$ cat config.mk
export PLATFORM = ihp-sg13g2
export DESIGN_NAME = grid_port_arbiter
export DESIGN_NICKNAME = d
export VERILOG_FILES = /design/src/rtl/grid_port_arbiter_pkg.sv /design/src/rtl/grid_rd_tag_pipe.sv /design/src/rtl/grid_port_arbiter.sv
export SDC_FILE = /design/constraint.sdc
export NUM_CORES = 1
export LEC_CHECK = 0
export BUFFER_PORTS_ARGS = -buffer_cell sg13g2_buf_4
export CAP_MARGIN = 15
export CORE_UTILIZATION = 35
export CTS_CLUSTER_DIAMETER = 40
export DETAILED_ROUTE_END_ITERATION = 6
export GPL_TIMING_DRIVEN = 0
export PLACE_DENSITY_LB_ADDON = 0.3
export SYNTH_ARGS = -nofsm -noshare
export SYNTH_HDL_FRONTEND = slang
export SYNTH_SLANG_ARGS = --single-unit
$ cat constraint.sdc
create_clock -name clock -period 0.85 [get_ports clock]
set_clock_uncertainty 0.1 [all_clocks]
set_input_delay 0.0425 -clock clock [delete_from_list [all_inputs] [get_ports clock]]
set_output_delay 0.0425 -clock clock [all_outputs]
set_load 0.02 [all_outputs]
$ cat src/rtl/grid_port_arbiter_pkg.sv
// Shared types and constants for the map grid read-port arbiter.
// Cell codes, requester IDs, grid dimensions and the return-path tag.
package grid_port_arbiter_pkg;

    localparam int CELL_W = 3;
    localparam int X_W    = 6;
    localparam int Y_W    = 5;
    localparam int ADDR_W = X_W + Y_W;

    localparam int GRID_W_DFLT = 64;
    localparam int GRID_H_DFLT = 32;

    localparam logic [CELL_W-1:0] EMPTY = 3'b000;
    localparam logic [CELL_W-1:0] WALL  = 3'b001;

    localparam logic REQ_PLAYER = 1'b0;
    localparam logic REQ_RAY    = 1'b1;

    // One in-flight read: who asked, and whether it was answered locally
    typedef struct packed {
        logic valid;
        logic owner;
        logic oob;
    } rd_tag_t;

    // Unsigned bounds check at port width against the map dimensions
    function automatic logic in_grid(
        input logic [X_W-1:0] x,
        input logic [Y_W-1:0] y,
        input int             w,
        input int             h
    );
        return (32'(x) < 32'(w)) && (32'(y) < 32'(h));
    endfunction

endpackage

$ cat src/rtl/grid_rd_tag_pipe.sv
// Fixed-depth shift register carrying read tags alongside the memory.
// Async clear drops every in-flight read.
module grid_rd_tag_pipe
    import grid_port_arbiter_pkg::*;
#(
    parameter int DEPTH = 1
) (
    input  logic    clock,
    input  logic    reset,
    input  rd_tag_t tag_in,
    output rd_tag_t tag_out
);

    rd_tag_t stage_q [DEPTH];
    rd_tag_t stage_d [DEPTH];

    // Next stage contents: new tag enters, the rest move one step on
    always_comb begin
        stage_d[0] = tag_in;
        for (int i = 1; i < DEPTH; i++) begin
            stage_d[i] = stage_q[i-1];
        end
    end

    // Stage registers, cleared asynchronously
    always_ff @(posedge clock or negedge reset) begin
        if (!reset) begin
            for (int i = 0; i < DEPTH; i++) begin
                stage_q[i] <= '0;
            end
        end else begin
            for (int i = 0; i < DEPTH; i++) begin
                stage_q[i] <= stage_d[i];
            end
        end
    end

    assign tag_out = stage_q[DEPTH-1];

endmodule

$ cat src/rtl/grid_port_arbiter.sv
// Round-robin sharing of the grid memory read port between the player
// logic and the raycaster, with local wall answers for off-map cells.
module grid_port_arbiter
    import grid_port_arbiter_pkg::*;
#(
    parameter int                GRID_W   = GRID_W_DFLT,
    parameter int                GRID_H   = GRID_H_DFLT,
    parameter int                READ_LAT = 1,
    parameter logic [CELL_W-1:0] OOB_CODE = WALL
) (
    input  logic              clock,
    input  logic              reset,
    input  logic              req0,
    input  logic [X_W-1:0]    x0,
    input  logic [Y_W-1:0]    y0,
    output logic              gnt0,
    output logic              rvalid0,
    output logic [CELL_W-1:0] data0,
    input  logic              req1,
    input  logic [X_W-1:0]    x1,
    input  logic [Y_W-1:0]    y1,
    output logic              gnt1,
    output logic              rvalid1,
    output logic [CELL_W-1:0] data1,
    output logic [ADDR_W-1:0] mem_addr,
    output logic              mem_rd,
    input  logic [CELL_W-1:0] mem_data
);

    logic              last_q, last_d;
    logic              gnt0_q, gnt0_d;
    logic              gnt1_q, gnt1_d;
    logic              mem_rd_q, mem_rd_d;
    logic [ADDR_W-1:0] mem_addr_q, mem_addr_d;
    rd_tag_t           tag_q, tag_d;
    logic [CELL_W-1:0] data0_q, data0_d;
    logic [CELL_W-1:0] data1_q, data1_d;

    logic              pick_any;
    logic              pick_own;
    logic [X_W-1:0]    sel_x;
    logic [Y_W-1:0]    sel_y;
    logic              sel_oob;

    rd_tag_t           tag_out;
    logic [CELL_W-1:0] ret_data;
    logic              rv0;
    logic              rv1;

    // Pick this cycle's winner and build the registered grant/strobe
    always_comb begin
        pick_any = req0 | req1;
        pick_own = (req0 & req1) ? ~last_q : req1;
        sel_x    = (pick_own == REQ_RAY) ? x1 : x0;
        sel_y    = (pick_own == REQ_RAY) ? y1 : y0;
        sel_oob  = !in_grid(sel_x, sel_y, GRID_W, GRID_H);

        gnt0_d     = pick_any & (pick_own == REQ_PLAYER);
        gnt1_d     = pick_any & (pick_own == REQ_RAY);
        mem_rd_d   = pick_any & ~sel_oob;
        mem_addr_d = mem_addr_q;
        if (mem_rd_d) begin
            mem_addr_d = {sel_y, sel_x};
        end
        last_d = pick_any ? pick_own : last_q;

        tag_d.valid = pick_any;
        tag_d.owner = pick_own;
        tag_d.oob   = sel_oob;
    end

    // Grant-cycle registers; pointer starts at 1 so player wins first tie
    always_ff @(posedge clock or negedge reset) begin
        if (!reset) begin
            last_q     <= 1'b1;
            gnt0_q     <= 1'b0;
            gnt1_q     <= 1'b0;
            mem_rd_q   <= 1'b0;
            mem_addr_q <= '0;
            tag_q      <= '0;
        end else begin
            last_q     <= last_d;
            gnt0_q     <= gnt0_d;
            gnt1_q     <= gnt1_d;
            mem_rd_q   <= mem_rd_d;
            mem_addr_q <= mem_addr_d;
            tag_q      <= tag_d;
        end
    end

    // Tag leaves the pipe in the same cycle the memory data appears
    grid_rd_tag_pipe #(
        .DEPTH (READ_LAT)
    ) u_tag_pipe (
        .clock   (clock),
        .reset   (reset),
        .tag_in  (tag_q),
        .tag_out (tag_out)
    );

    // Steer returning data to its owner, holding the last value otherwise
    always_comb begin
        ret_data = tag_out.oob ? OOB_CODE : mem_data;
        rv0      = tag_out.valid & (tag_out.owner == REQ_PLAYER);
        rv1      = tag_out.valid & (tag_out.owner == REQ_RAY);
        data0_d  = rv0 ? ret_data : data0_q;
        data1_d  = rv1 ? ret_data : data1_q;
    end

    // Per-requester data hold registers
    always_ff @(posedge clock or negedge reset) begin
        if (!reset) begin
            data0_q <= '0;
            data1_q <= '0;
        end else begin
            data0_q <= data0_d;
            data1_q <= data1_d;
        end
    end

    assign gnt0     = gnt0_q;
    assign gnt1     = gnt1_q;
    assign mem_rd   = mem_rd_q;
    assign mem_addr = mem_addr_q;
    assign rvalid0  = rv0;
    assign rvalid1  = rv1;
    assign data0    = data0_d;
    assign data1    = data1_d;

endmodule

==> results of run 1 <==
[sequential cells by signal, summed over array words and instances, names as in the netlist]
| signal | cells |
|---|---|
| tag_q | 1 |
| last_q | 1 |
| data0_q | 3 |
| gnt1 | 1 |
| u_tag_pipe.tag_out | 2 |
| data1_q | 3 |
| gnt0 | 1 |
| mem_addr | 11 |
[cells by family after synthesis]
| group | share of synthesized area [%] |
|---|---|
| AND/OR/NAND/NOR | 9.24 |
| AO/OA/AOI/OAI | 10.6 |
| flip-flops | 54.7 |
| multiplexers | 15.0 |
| buffers and inverters | 10.6 |
[per-stage QoR]
step | TNS, ns | setup slack [ns]
floorplan | 0 | 0.0983
global placement | 0 | 0.0506
detailed placement | -1.11 | -0.144
CTS | -0.731 | -0.126
global route | -0.772 | -0.137
finish | -0.365 | -0.0833
[layout make-up]
class                           instances  area share, %
Inverter                               14           2.39
Multi-Input combinational cell         58           21.9
Timing Repair Buffer                   81           34.9
Buffer                                  6           4.67
Clock inverter                          1          0.163
Sequential cell                        23           33.9
Clock buffer                            5           2.17
[worst paths after layout]
| kind | from | endpoint | slack [ns] | cells after the start |
|---|---|---|---|---|
| max | u_tag_pipe.tag_out[1] | data0[2] | -0.08 | 3 |
| min | mem_data[0] | data1_q[0] | 0.0002 | 2 |
| max reg2reg | u_tag_pipe.tag_out[1] | data0_q[2] | 0.04 | 3 |
| min reg2reg | gnt1 | u_tag_pipe.tag_out[1] | 0.11 | 0 |
| max in group asynchronous | reset | mem_addr[5] | 0.29 | 3 |
| min in group asynchronous | reset | mem_addr[9] | 0.05 | 2 |
[power by group through the flow]
stage	Sequential, W	Clock, W	Combinational, W
after floorplan	0.00169	0	0.000238
after global placement	0.00165	0	0.000559
after detailed placement	0.00166	0	0.000586
after CTS	0.00164	0.000471	0.000670
after global routing	0.00166	0.000524	0.000782
final	0.00165	0.000454	0.000734
[what timing repair did]
action	in CTS	in global routing
endpoints found under the setup margin	17	18
endpoints found under the hold margin	14	1
resized for setup	8	14
setup buffers	4	7
pin swaps	0	2
[routing by layer]
| layer | up-vias | GRT usage, % |
|---|---|---|
| Metal4 | 0 | 0 |
| Metal5 | - | 0 |
| Metal3 | 8 | 8.82 |
| Metal1 | 537 | - |
| Metal2 | 423 | 13.6 |
[worst max-delay path, delay by kind of cell (launching register included)]
family | cells | cell delay (ns)
flip-flops | 1 | 0.19
multiplexers | 1 | 0.18
AND/OR/NAND/NOR | 1 | 0.14
buffers and inverters | 1 | 0.09
[placed cells by master (no fill, tap or decap), drive strengths merged]
| cell | instances |
|---|---|
| or2 | 1 |
| nand2b | 2 |
| a21oi | 13 |
| nand2 | 1 |
| dlygate4sd3 | 14 |
| buf | 78 |
| nor2 | 1 |
| dfrbpq | 23 |
| o21ai | 11 |
| inv | 15 |
| mux2 | 17 |
| and2 | 1 |
| nand3b | 11 |
==> results.toml, run 1 <==
[worst_setup_path]
cp_max_fo = 4
required_ns = 0.71
critPathLaunchType = "flip-flop"
crit_type = "reg2out"
path_cells = "nand2b_2 -> mux2_1 -> buf_8"
critPathMaxStageDelay_ns = 0.19
arrival_ns = 0.79
cp-end-kind = "output port"
cp_slowest_cell = "dfrbpq_2"

[clock_tree]
clk_latency_ns = 0.19
clock_path_buffers = 2
path_clk_slew_ns = 0.04
hold_buffers = 14
cts_sinks = 23
tritoncts = "built"
h-tree-depth = 2
cts_root_buf = "buf_4"
numCtsBuffers = 5

[power]
p_per_area_mw_per_mm2 = 848
power.internal_w = 0.00227
leakagePower_nw = 170
netSwitchingFraction_pct = 19.8
p_clk_share_pct = 16.0
p_total_w = 0.00283
p_sw_w = 0.000562
ir_drop_mv = 3.97
pwr-share-seq_pct = 58.1
p_comb_share_pct = 25.9

[synth]
syn_nets = 130
synth_seq_cells = 23
synth_flop_cell = "dfrbpq_1"
yosysMostFrequentCell = "dfrbpq_1"
ys_warn_count = 1
synth_common_cells = "23 x dfrbpq_1, 17 x mux2_1, 14 x inv_1"
synth_top_area_cell = "dfrbpq_1"
synthesis.area_mm2 = 0.00206
synth_top_area_share_pct = 54.7
yosysSeqAreaShare_pct = 54.7
synthTopCellsByArea = "dfrbpq_1 55%, mux2_1 15%, nand3b_1 6.8%"
synthCells = 101
syn_area_per_cell_um2 = 20.4
ys_types = 14

[global_routing]
grt_pass1_wl_um = 7370
grt_pass1_vias = 1065
grt.total_usage_pct = 5.46
grt_antenna_before_repair = 0
grt_start_max_net_pins = 9
overflow = 0

[finish]
area_growth_pct = 62.2
fillerInstances = 277
final_core_util_pct = 61.0
drive_gt1_share_pct = 37.2
fin_cells = 188
multi_input_area_um2 = 731
register_area_mm2 = 0.00113
diodes = 0
fin_area_mm2 = 0.00334
nets = 218

[floorplanning]
rows = 19
taps = 0
dieArea_mm2 = 0.0125
die_w_um = 112
start_util_pct = 37.6
die_y_um = 112
ios = 51
coreArea_mm2 = 0.00548

[sta]
slew_violations = 0
slew_headroom_pct = 90.3
tightest_slew_ns = 0.243
setup_violations = 7
rsz0062_at_grt = "yes"
hold_viol = 0
holdWs_ns = 0.000192
min_period_ns = 0.933
drv_fanout = 0
layout_setup_ws_ns = -0.0833
period_share_pct = 110
max_clock_freq_ghz = 1.07

[drt]
drt-metal2-wl_um = 2640
ant_nets = 0
route.metal3.wl_um = 2130
wl_per_cell_um = 25.5
top_layer_used = "Metal4"
vias = 968
post_drt_via_cell_ratio = 5.15
drt_wl_total_um = 4800
wl_metal4_um = 25
drt-pass1-iter-count = 4
drc = 0
drt-initial-drc-count = 24

[place]
io_buffer_count = 49
dp_hpwl_um = 3710
gp_congestion = 0.507
placed_area_mm2 = 0.00284
dp_cells = 159

[min_path]
hold_class = "in2reg"

[run_status]
violations = "setup timing"
status = "finished with violations"

[run]
drv_cap = 0
Note: power is estimated with default switching activity, not from simulation.
==> inputs of run 2 (changes only) <==
- CORE_UTILIZATION: 35 -> 49
- SYNTH_HIERARCHICAL: default -> 1
==> results.toml, run 2 <==
[worst_setup_path]
critPathMaxStageDelay_ns = 0.43
cp_slowest_cell = "dlygate4sd3_1"
reg2reg_depth = 4
crit_top_cell = "buf_4"
required_ns = 0.83
cp_max_fo = 8
endpoint = "mem_addr[5]"
path_cells = "buf_4 -> dlygate4sd3_1 -> inv_1 -> a21oi_2 -> buf_8 -> buf_4 -> a21oi_1"
critPathLaunchType = "input pin"
rr_startpoint = "u_tag_pipe/tag_out[2]"
cp-end-kind = "flip-flop"
arrival_ns = 0.98
startpoint = "req0"
crit_type = "in2reg"
r2r_setup_slack_ns = 0.01
r2r-end = "data1_q[1]"

[sta]
max_clock_freq_ghz = 1.00
min_period_ns = 0.998
period_share_pct = 117
tightest_slew_ns = 0.234
slew_violations = 0
hold_viol = 1
layout_setup_ws_ns = -0.148
tns_ns = -2.03
rsz0062_at_grt = "yes"
slew_headroom_pct = 90.7
drv_fanout = 0
holdWs_ns = -0.0129
setup_violations = 19

[floorplanning]
taps = 0
start_util_pct = 50.6
rows = 17
die_w_um = 101
dieArea_mm2 = 0.0102
die_y_um = 101
coreArea_mm2 = 0.00423
ios = 51

[min_path]
min_from = "req1"
min_path_cells = 3
hold_class = "in2reg"

[finish]
fillerInstances = 149
register_area_mm2 = 0.00118
nets = 230
multi_input_area_um2 = 757
drive_gt1_share_pct = 34.2
mostFrequentLayoutCells = "46 x buf_4, 23 x dfrbpq_1, 19 x dlygate4sd3_1"
layout_commonest_cell = "buf_4"
area_growth_pct = 60.7
largest_register_ffs = 11
diodes = 0
fin_cells = 199

[place]
io_buffer_count = 49
dp_cells = 165
gp_congestion = 0.534
dp_hpwl_um = 3960

[global_routing]
grt_antenna_before_repair = 0
grt_pass1_vias = 1152
grt.total_usage_pct = 7.29
overflow = 0
grt_pass1_wl_um = 8110
grt_start_max_net_pins = 9

[drt]
drt_wl_total_um = 5410
ant_nets = 0
drc = 0
drt-initial-drc-count = 53
vias = 1132
wl_per_cell_um = 27.2
drt-pass1-iter-count = 4
post_drt_via_cell_ratio = 5.69

[power]
p_sw_w = 0.000571
p_per_area_mw_per_mm2 = 803
p_total_w = 0.00276
pwr-share-seq_pct = 61.5
p_comb_share_pct = 25.8
p_clk_share_pct = 12.7
leakagePower_nw = 88.9
netSwitchingFraction_pct = 20.7
power.internal_w = 0.00219
ir_drop_mv = 7.23

[clock_tree]
cts_root_buf = "buf_2"
tritoncts = "built"
numCtsBuffers = 5
cts_sinks = 24
clock_path_buffers = 2
h-tree-depth = 2
path_clk_slew_ns = 0.07
clk_latency_ns = 0.20

[synth]
synth_comb_area_leader = "multiplexers"
synth_top_area_cell = "dfrbpq_1"
synthMuxAreaShare_pct = 12.7
synth_top_area_share_pct = 55.0
yosysSeqAreaShare_pct = 55.0
synth_compound_area_share_pct = 11.0
synth_seq_cells = 24
synth_simple_gate_area_share_pct = 11.0
synthCells = 107
synthTopCellsByArea = "dfrbpq_1 55%, mux2_1 13%, nand3b_1 6.5%"
ys_warn_count = 4
ys_types = 17
synthesis.area_mm2 = 0.00214
syn_area_per_cell_um2 = 20.0
syn_nets = 136
synth_xor_area_share_pct = 0
synth_common_cells = "24 x dfrbpq_1, 15 x mux2_1, 14 x a21oi_1"
yosysMostFrequentCell = "dfrbpq_1"
synth_flop_cell = "dfrbpq_1"

[run]
drv_cap = 0

[run_status]
status = "finished with violations"
violations = "hold timing, setup timing"
[run 2: kinds of logic after synthesis]
group           after synthesis
compound gates               26
flops                        24
mux                          15
simple gates                 22
other cells                   1
buf+inv                      19
[run 2: per-stage QoR]
stage	utilization, %	worst slack [ns]	cell area (um2)
floorplan	-	-0.00683	2140
global route	81.3	-0.217	3430
detailed placement	69.1	-0.179	2920
finish	81.3	-0.148	3430
CTS	79.5	-0.131	3360
global placement	67.5	0.0402	2850
[run 2: worst min-delay path by stage]
| stage | to | slack (ns) |
|---|---|---|
| detailed placement | u_tag_pipe/tag_out[2] | 0.10 |
| floorplan | data0_q[0] | 0.04 |
| global placement | u_tag_pipe/tag_out[1] | 0.1 |
| CTS | mem_addr[2] | -0.05 |
| finish | gnt0 | -0.01 |
| global route | gnt0 | -0.02 |
[run 2: area by class of cell]
type                    count  share of cell area [%]
tie cells                   1                   0.211
clock buffers               5                    1.32
flip-flops and latches     24                    34.3
multi-input cells          63                    22.0
inverters                  13                    2.11
repair buffers             87                    35.5
plain buffers               6                    4.54
[run 2: what timing repair did]
item,in CTS,in global routing
setup endpoints to repair,17,19
setup buffers,8,4
hold buffers,17,2
gates resized for setup,11,3
hold endpoints to repair,12,5
pin swaps,1,2
[run 2: metal layers]
metal | wire length [um] | vias to the layer above | GRT usage, %
Metal5 | 0 | - | 0
Metal4 | 171 | 0 | 0
Metal3 | 1960 | 34 | 9.64
Metal2 | 3280 | 532 | 21.2
Metal1 | - | 566 | -
[run 2: worst max-delay path: cells and delay by family]
| family | cells | cell delay, ns |
|---|---|---|
| buffers and inverters | 5 | 0.77 |
| AOI/OAI and AO/OA | 2 | 0.16 |
[run 2: power by group through the flow]
stage | combinational [W] | sequential [W] | clock (W)
3_3_place_gp | 0.000541 | 0.00171 | 0
4_1_cts | 0.000677 | 0.00169 | 0.000355
3_5_place_dp | 0.000575 | 0.00172 | 0
2_1_floorplan | 0.000231 | 0.00175 | 0
6_report | 0.000711 | 0.00170 | 0.000349
5_1_grt | 0.000756 | 0.00170 | 0.000390
==> inputs of run 3 (changes only) <==
- GPL_TIMING_DRIVEN: 0 -> default
- clock period: 0.85 -> 1.1 ns (I/O delays scaled with it)
==> results.toml, run 3 (synthesis gave the netlist of run 2 again) <==
[drt]
wl_per_cell_um = 25.2
route.metal3.wl_um = 1880
ant_nets = 0
drc = 0
drt_wl_total_um = 4640
wl_metal4_um = 95
drt-initial-drc-count = 47
post_drt_via_cell_ratio = 5.28
drt-metal2-wl_um = 2660
vias = 972
drt-pass1-iter-count = 4

[global_routing]
grt_pass1_vias = 1025
grt_pass1_wl_um = 7190
overflow = 0
grt_antenna_before_repair = 0
grt_start_max_net_pins = 9
grt.total_usage_pct = 6.53

[floorplanning]
die_w_um = 101
ios = 51
start_util_pct = 50.6
die_y_um = 101
dieArea_mm2 = 0.0102
taps = 0
coreArea_mm2 = 0.00423
rows = 17

[sta]
period_share_pct = 93.1
layout_setup_ws_ns = 0.0758
tightest_slew_ns = 0.236
tns_ns = 0
hold_viol = 0
setup_violations = 0
slew_headroom_pct = 90.6
slew_violations = 0
rsz0062_at_grt = "yes"
drv_fanout = 0
min_period_ns = 1.02
max_clock_freq_ghz = 0.976

[worst_setup_path]
critPathLaunchType = "flip-flop"
cp-end-kind = "output port"
crit_type = "reg2out"
required_ns = 0.94
cp_max_fo = 5
arrival_ns = 0.87

[power]
p_per_area_mw_per_mm2 = 649
leakagePower_nw = 99.4
ir_drop_mv = 3.42
p_total_w = 0.00202

[finish]
drive_gt1_share_pct = 31.5
area_growth_pct = 45.2
mostFrequentLayoutCells = "50 x buf_4, 24 x dfrbpq_1, 15 x mux2_1"
fillerInstances = 180
diodes = 0
register_area_mm2 = 0.00118
nets = 215
layout_commonest_cell = "buf_4"
largest_register_ffs = 11
multi_input_area_um2 = 748

[clock_tree]
h-tree-depth = 2
path_clk_slew_ns = 0.06
tritoncts = "built"
clk_latency_ns = 0.20
cts_root_buf = "buf_2"
numCtsBuffers = 5
cts_sinks = 24
clock_path_buffers = 2

[place]
gp_congestion = 0.548
io_buffer_count = 50
dp_hpwl_um = 3720
dp_slack_ns = 0.221

[run_status]
status = "finished, final reports clean"

[run]
drv_cap = 0

[min_path]
hold_class = "in2reg"
## run 3: power by group
part / internal [W] / switching, W
Combinational: 0.000252 / 0.000193
Clock: 0.0000909 / 0.000169
Sequential: 0.00127 / 0.0000379
## run 3: timing repair
item                                    CTS  global route
endpoints found under the setup margin    0             5
endpoints found under the hold margin    19             1
setup buffers                             0             1
gates resized for setup                   0             1
hold buffers                             13             1
## run 3: critical path, cell delays in order, from the launching register on
cell      delay (ns)
dfrbpq_1        0.21
nand2_1         0.16
mux2_1          0.19
buf_4           0.11
## run 3: per-stage QoR
stage                     std cells  hold WS (ns)  cell area (um2)  utilization (%)
after floorplan                 107        0.0520             2140                -
after global placement          164         0.100             2820             66.7
after detailed placement        164         0.102             2820             66.7
after CTS                       182       0.00337             3080             72.8
after global routing            184       0.00198             3100             73.5
final                           184       0.00565             3100             73.5
## run 3: layout make-up
type,count,share of cell area [%]
tie cells,1,0.234
flip-flops and latches,24,37.9
inverters,13,2.28
repair buffers,78,34.1
clock buffers,5,1.46
multi-input cells,63,24.1
## run 3: per-layer routing
layer,global-route usage (%),up-vias,share of wire (%)
Metal5,0,-,0
Metal4,0.284,0,2.0
Metal3,9.30,12,41
Metal2,17.8,428,57
Metal1,-,532,-
## run 3: worst paths after layout
| check | endpoint | startpoint | cells past startpoint | slack [ns] |
|---|---|---|---|---|
| worst max-delay path | data1[2] | u_tag_pipe/tag_out[1] | 3 | 0.08 |
| worst min-delay path | mem_addr[9] | y1[3] | 4 | 0.006 |
| worst max register to register | mem_addr[6] | last_q | 4 | 0.23 |
| worst min register to register | u_tag_pipe/tag_out[2] | tag_q[2] | 0 | 0.12 |
| max in group asynchronous | mem_addr[6] | reset | 3 | 0.26 |
| min in group asynchronous | mem_addr[4] | reset | 2 | 0.34 |
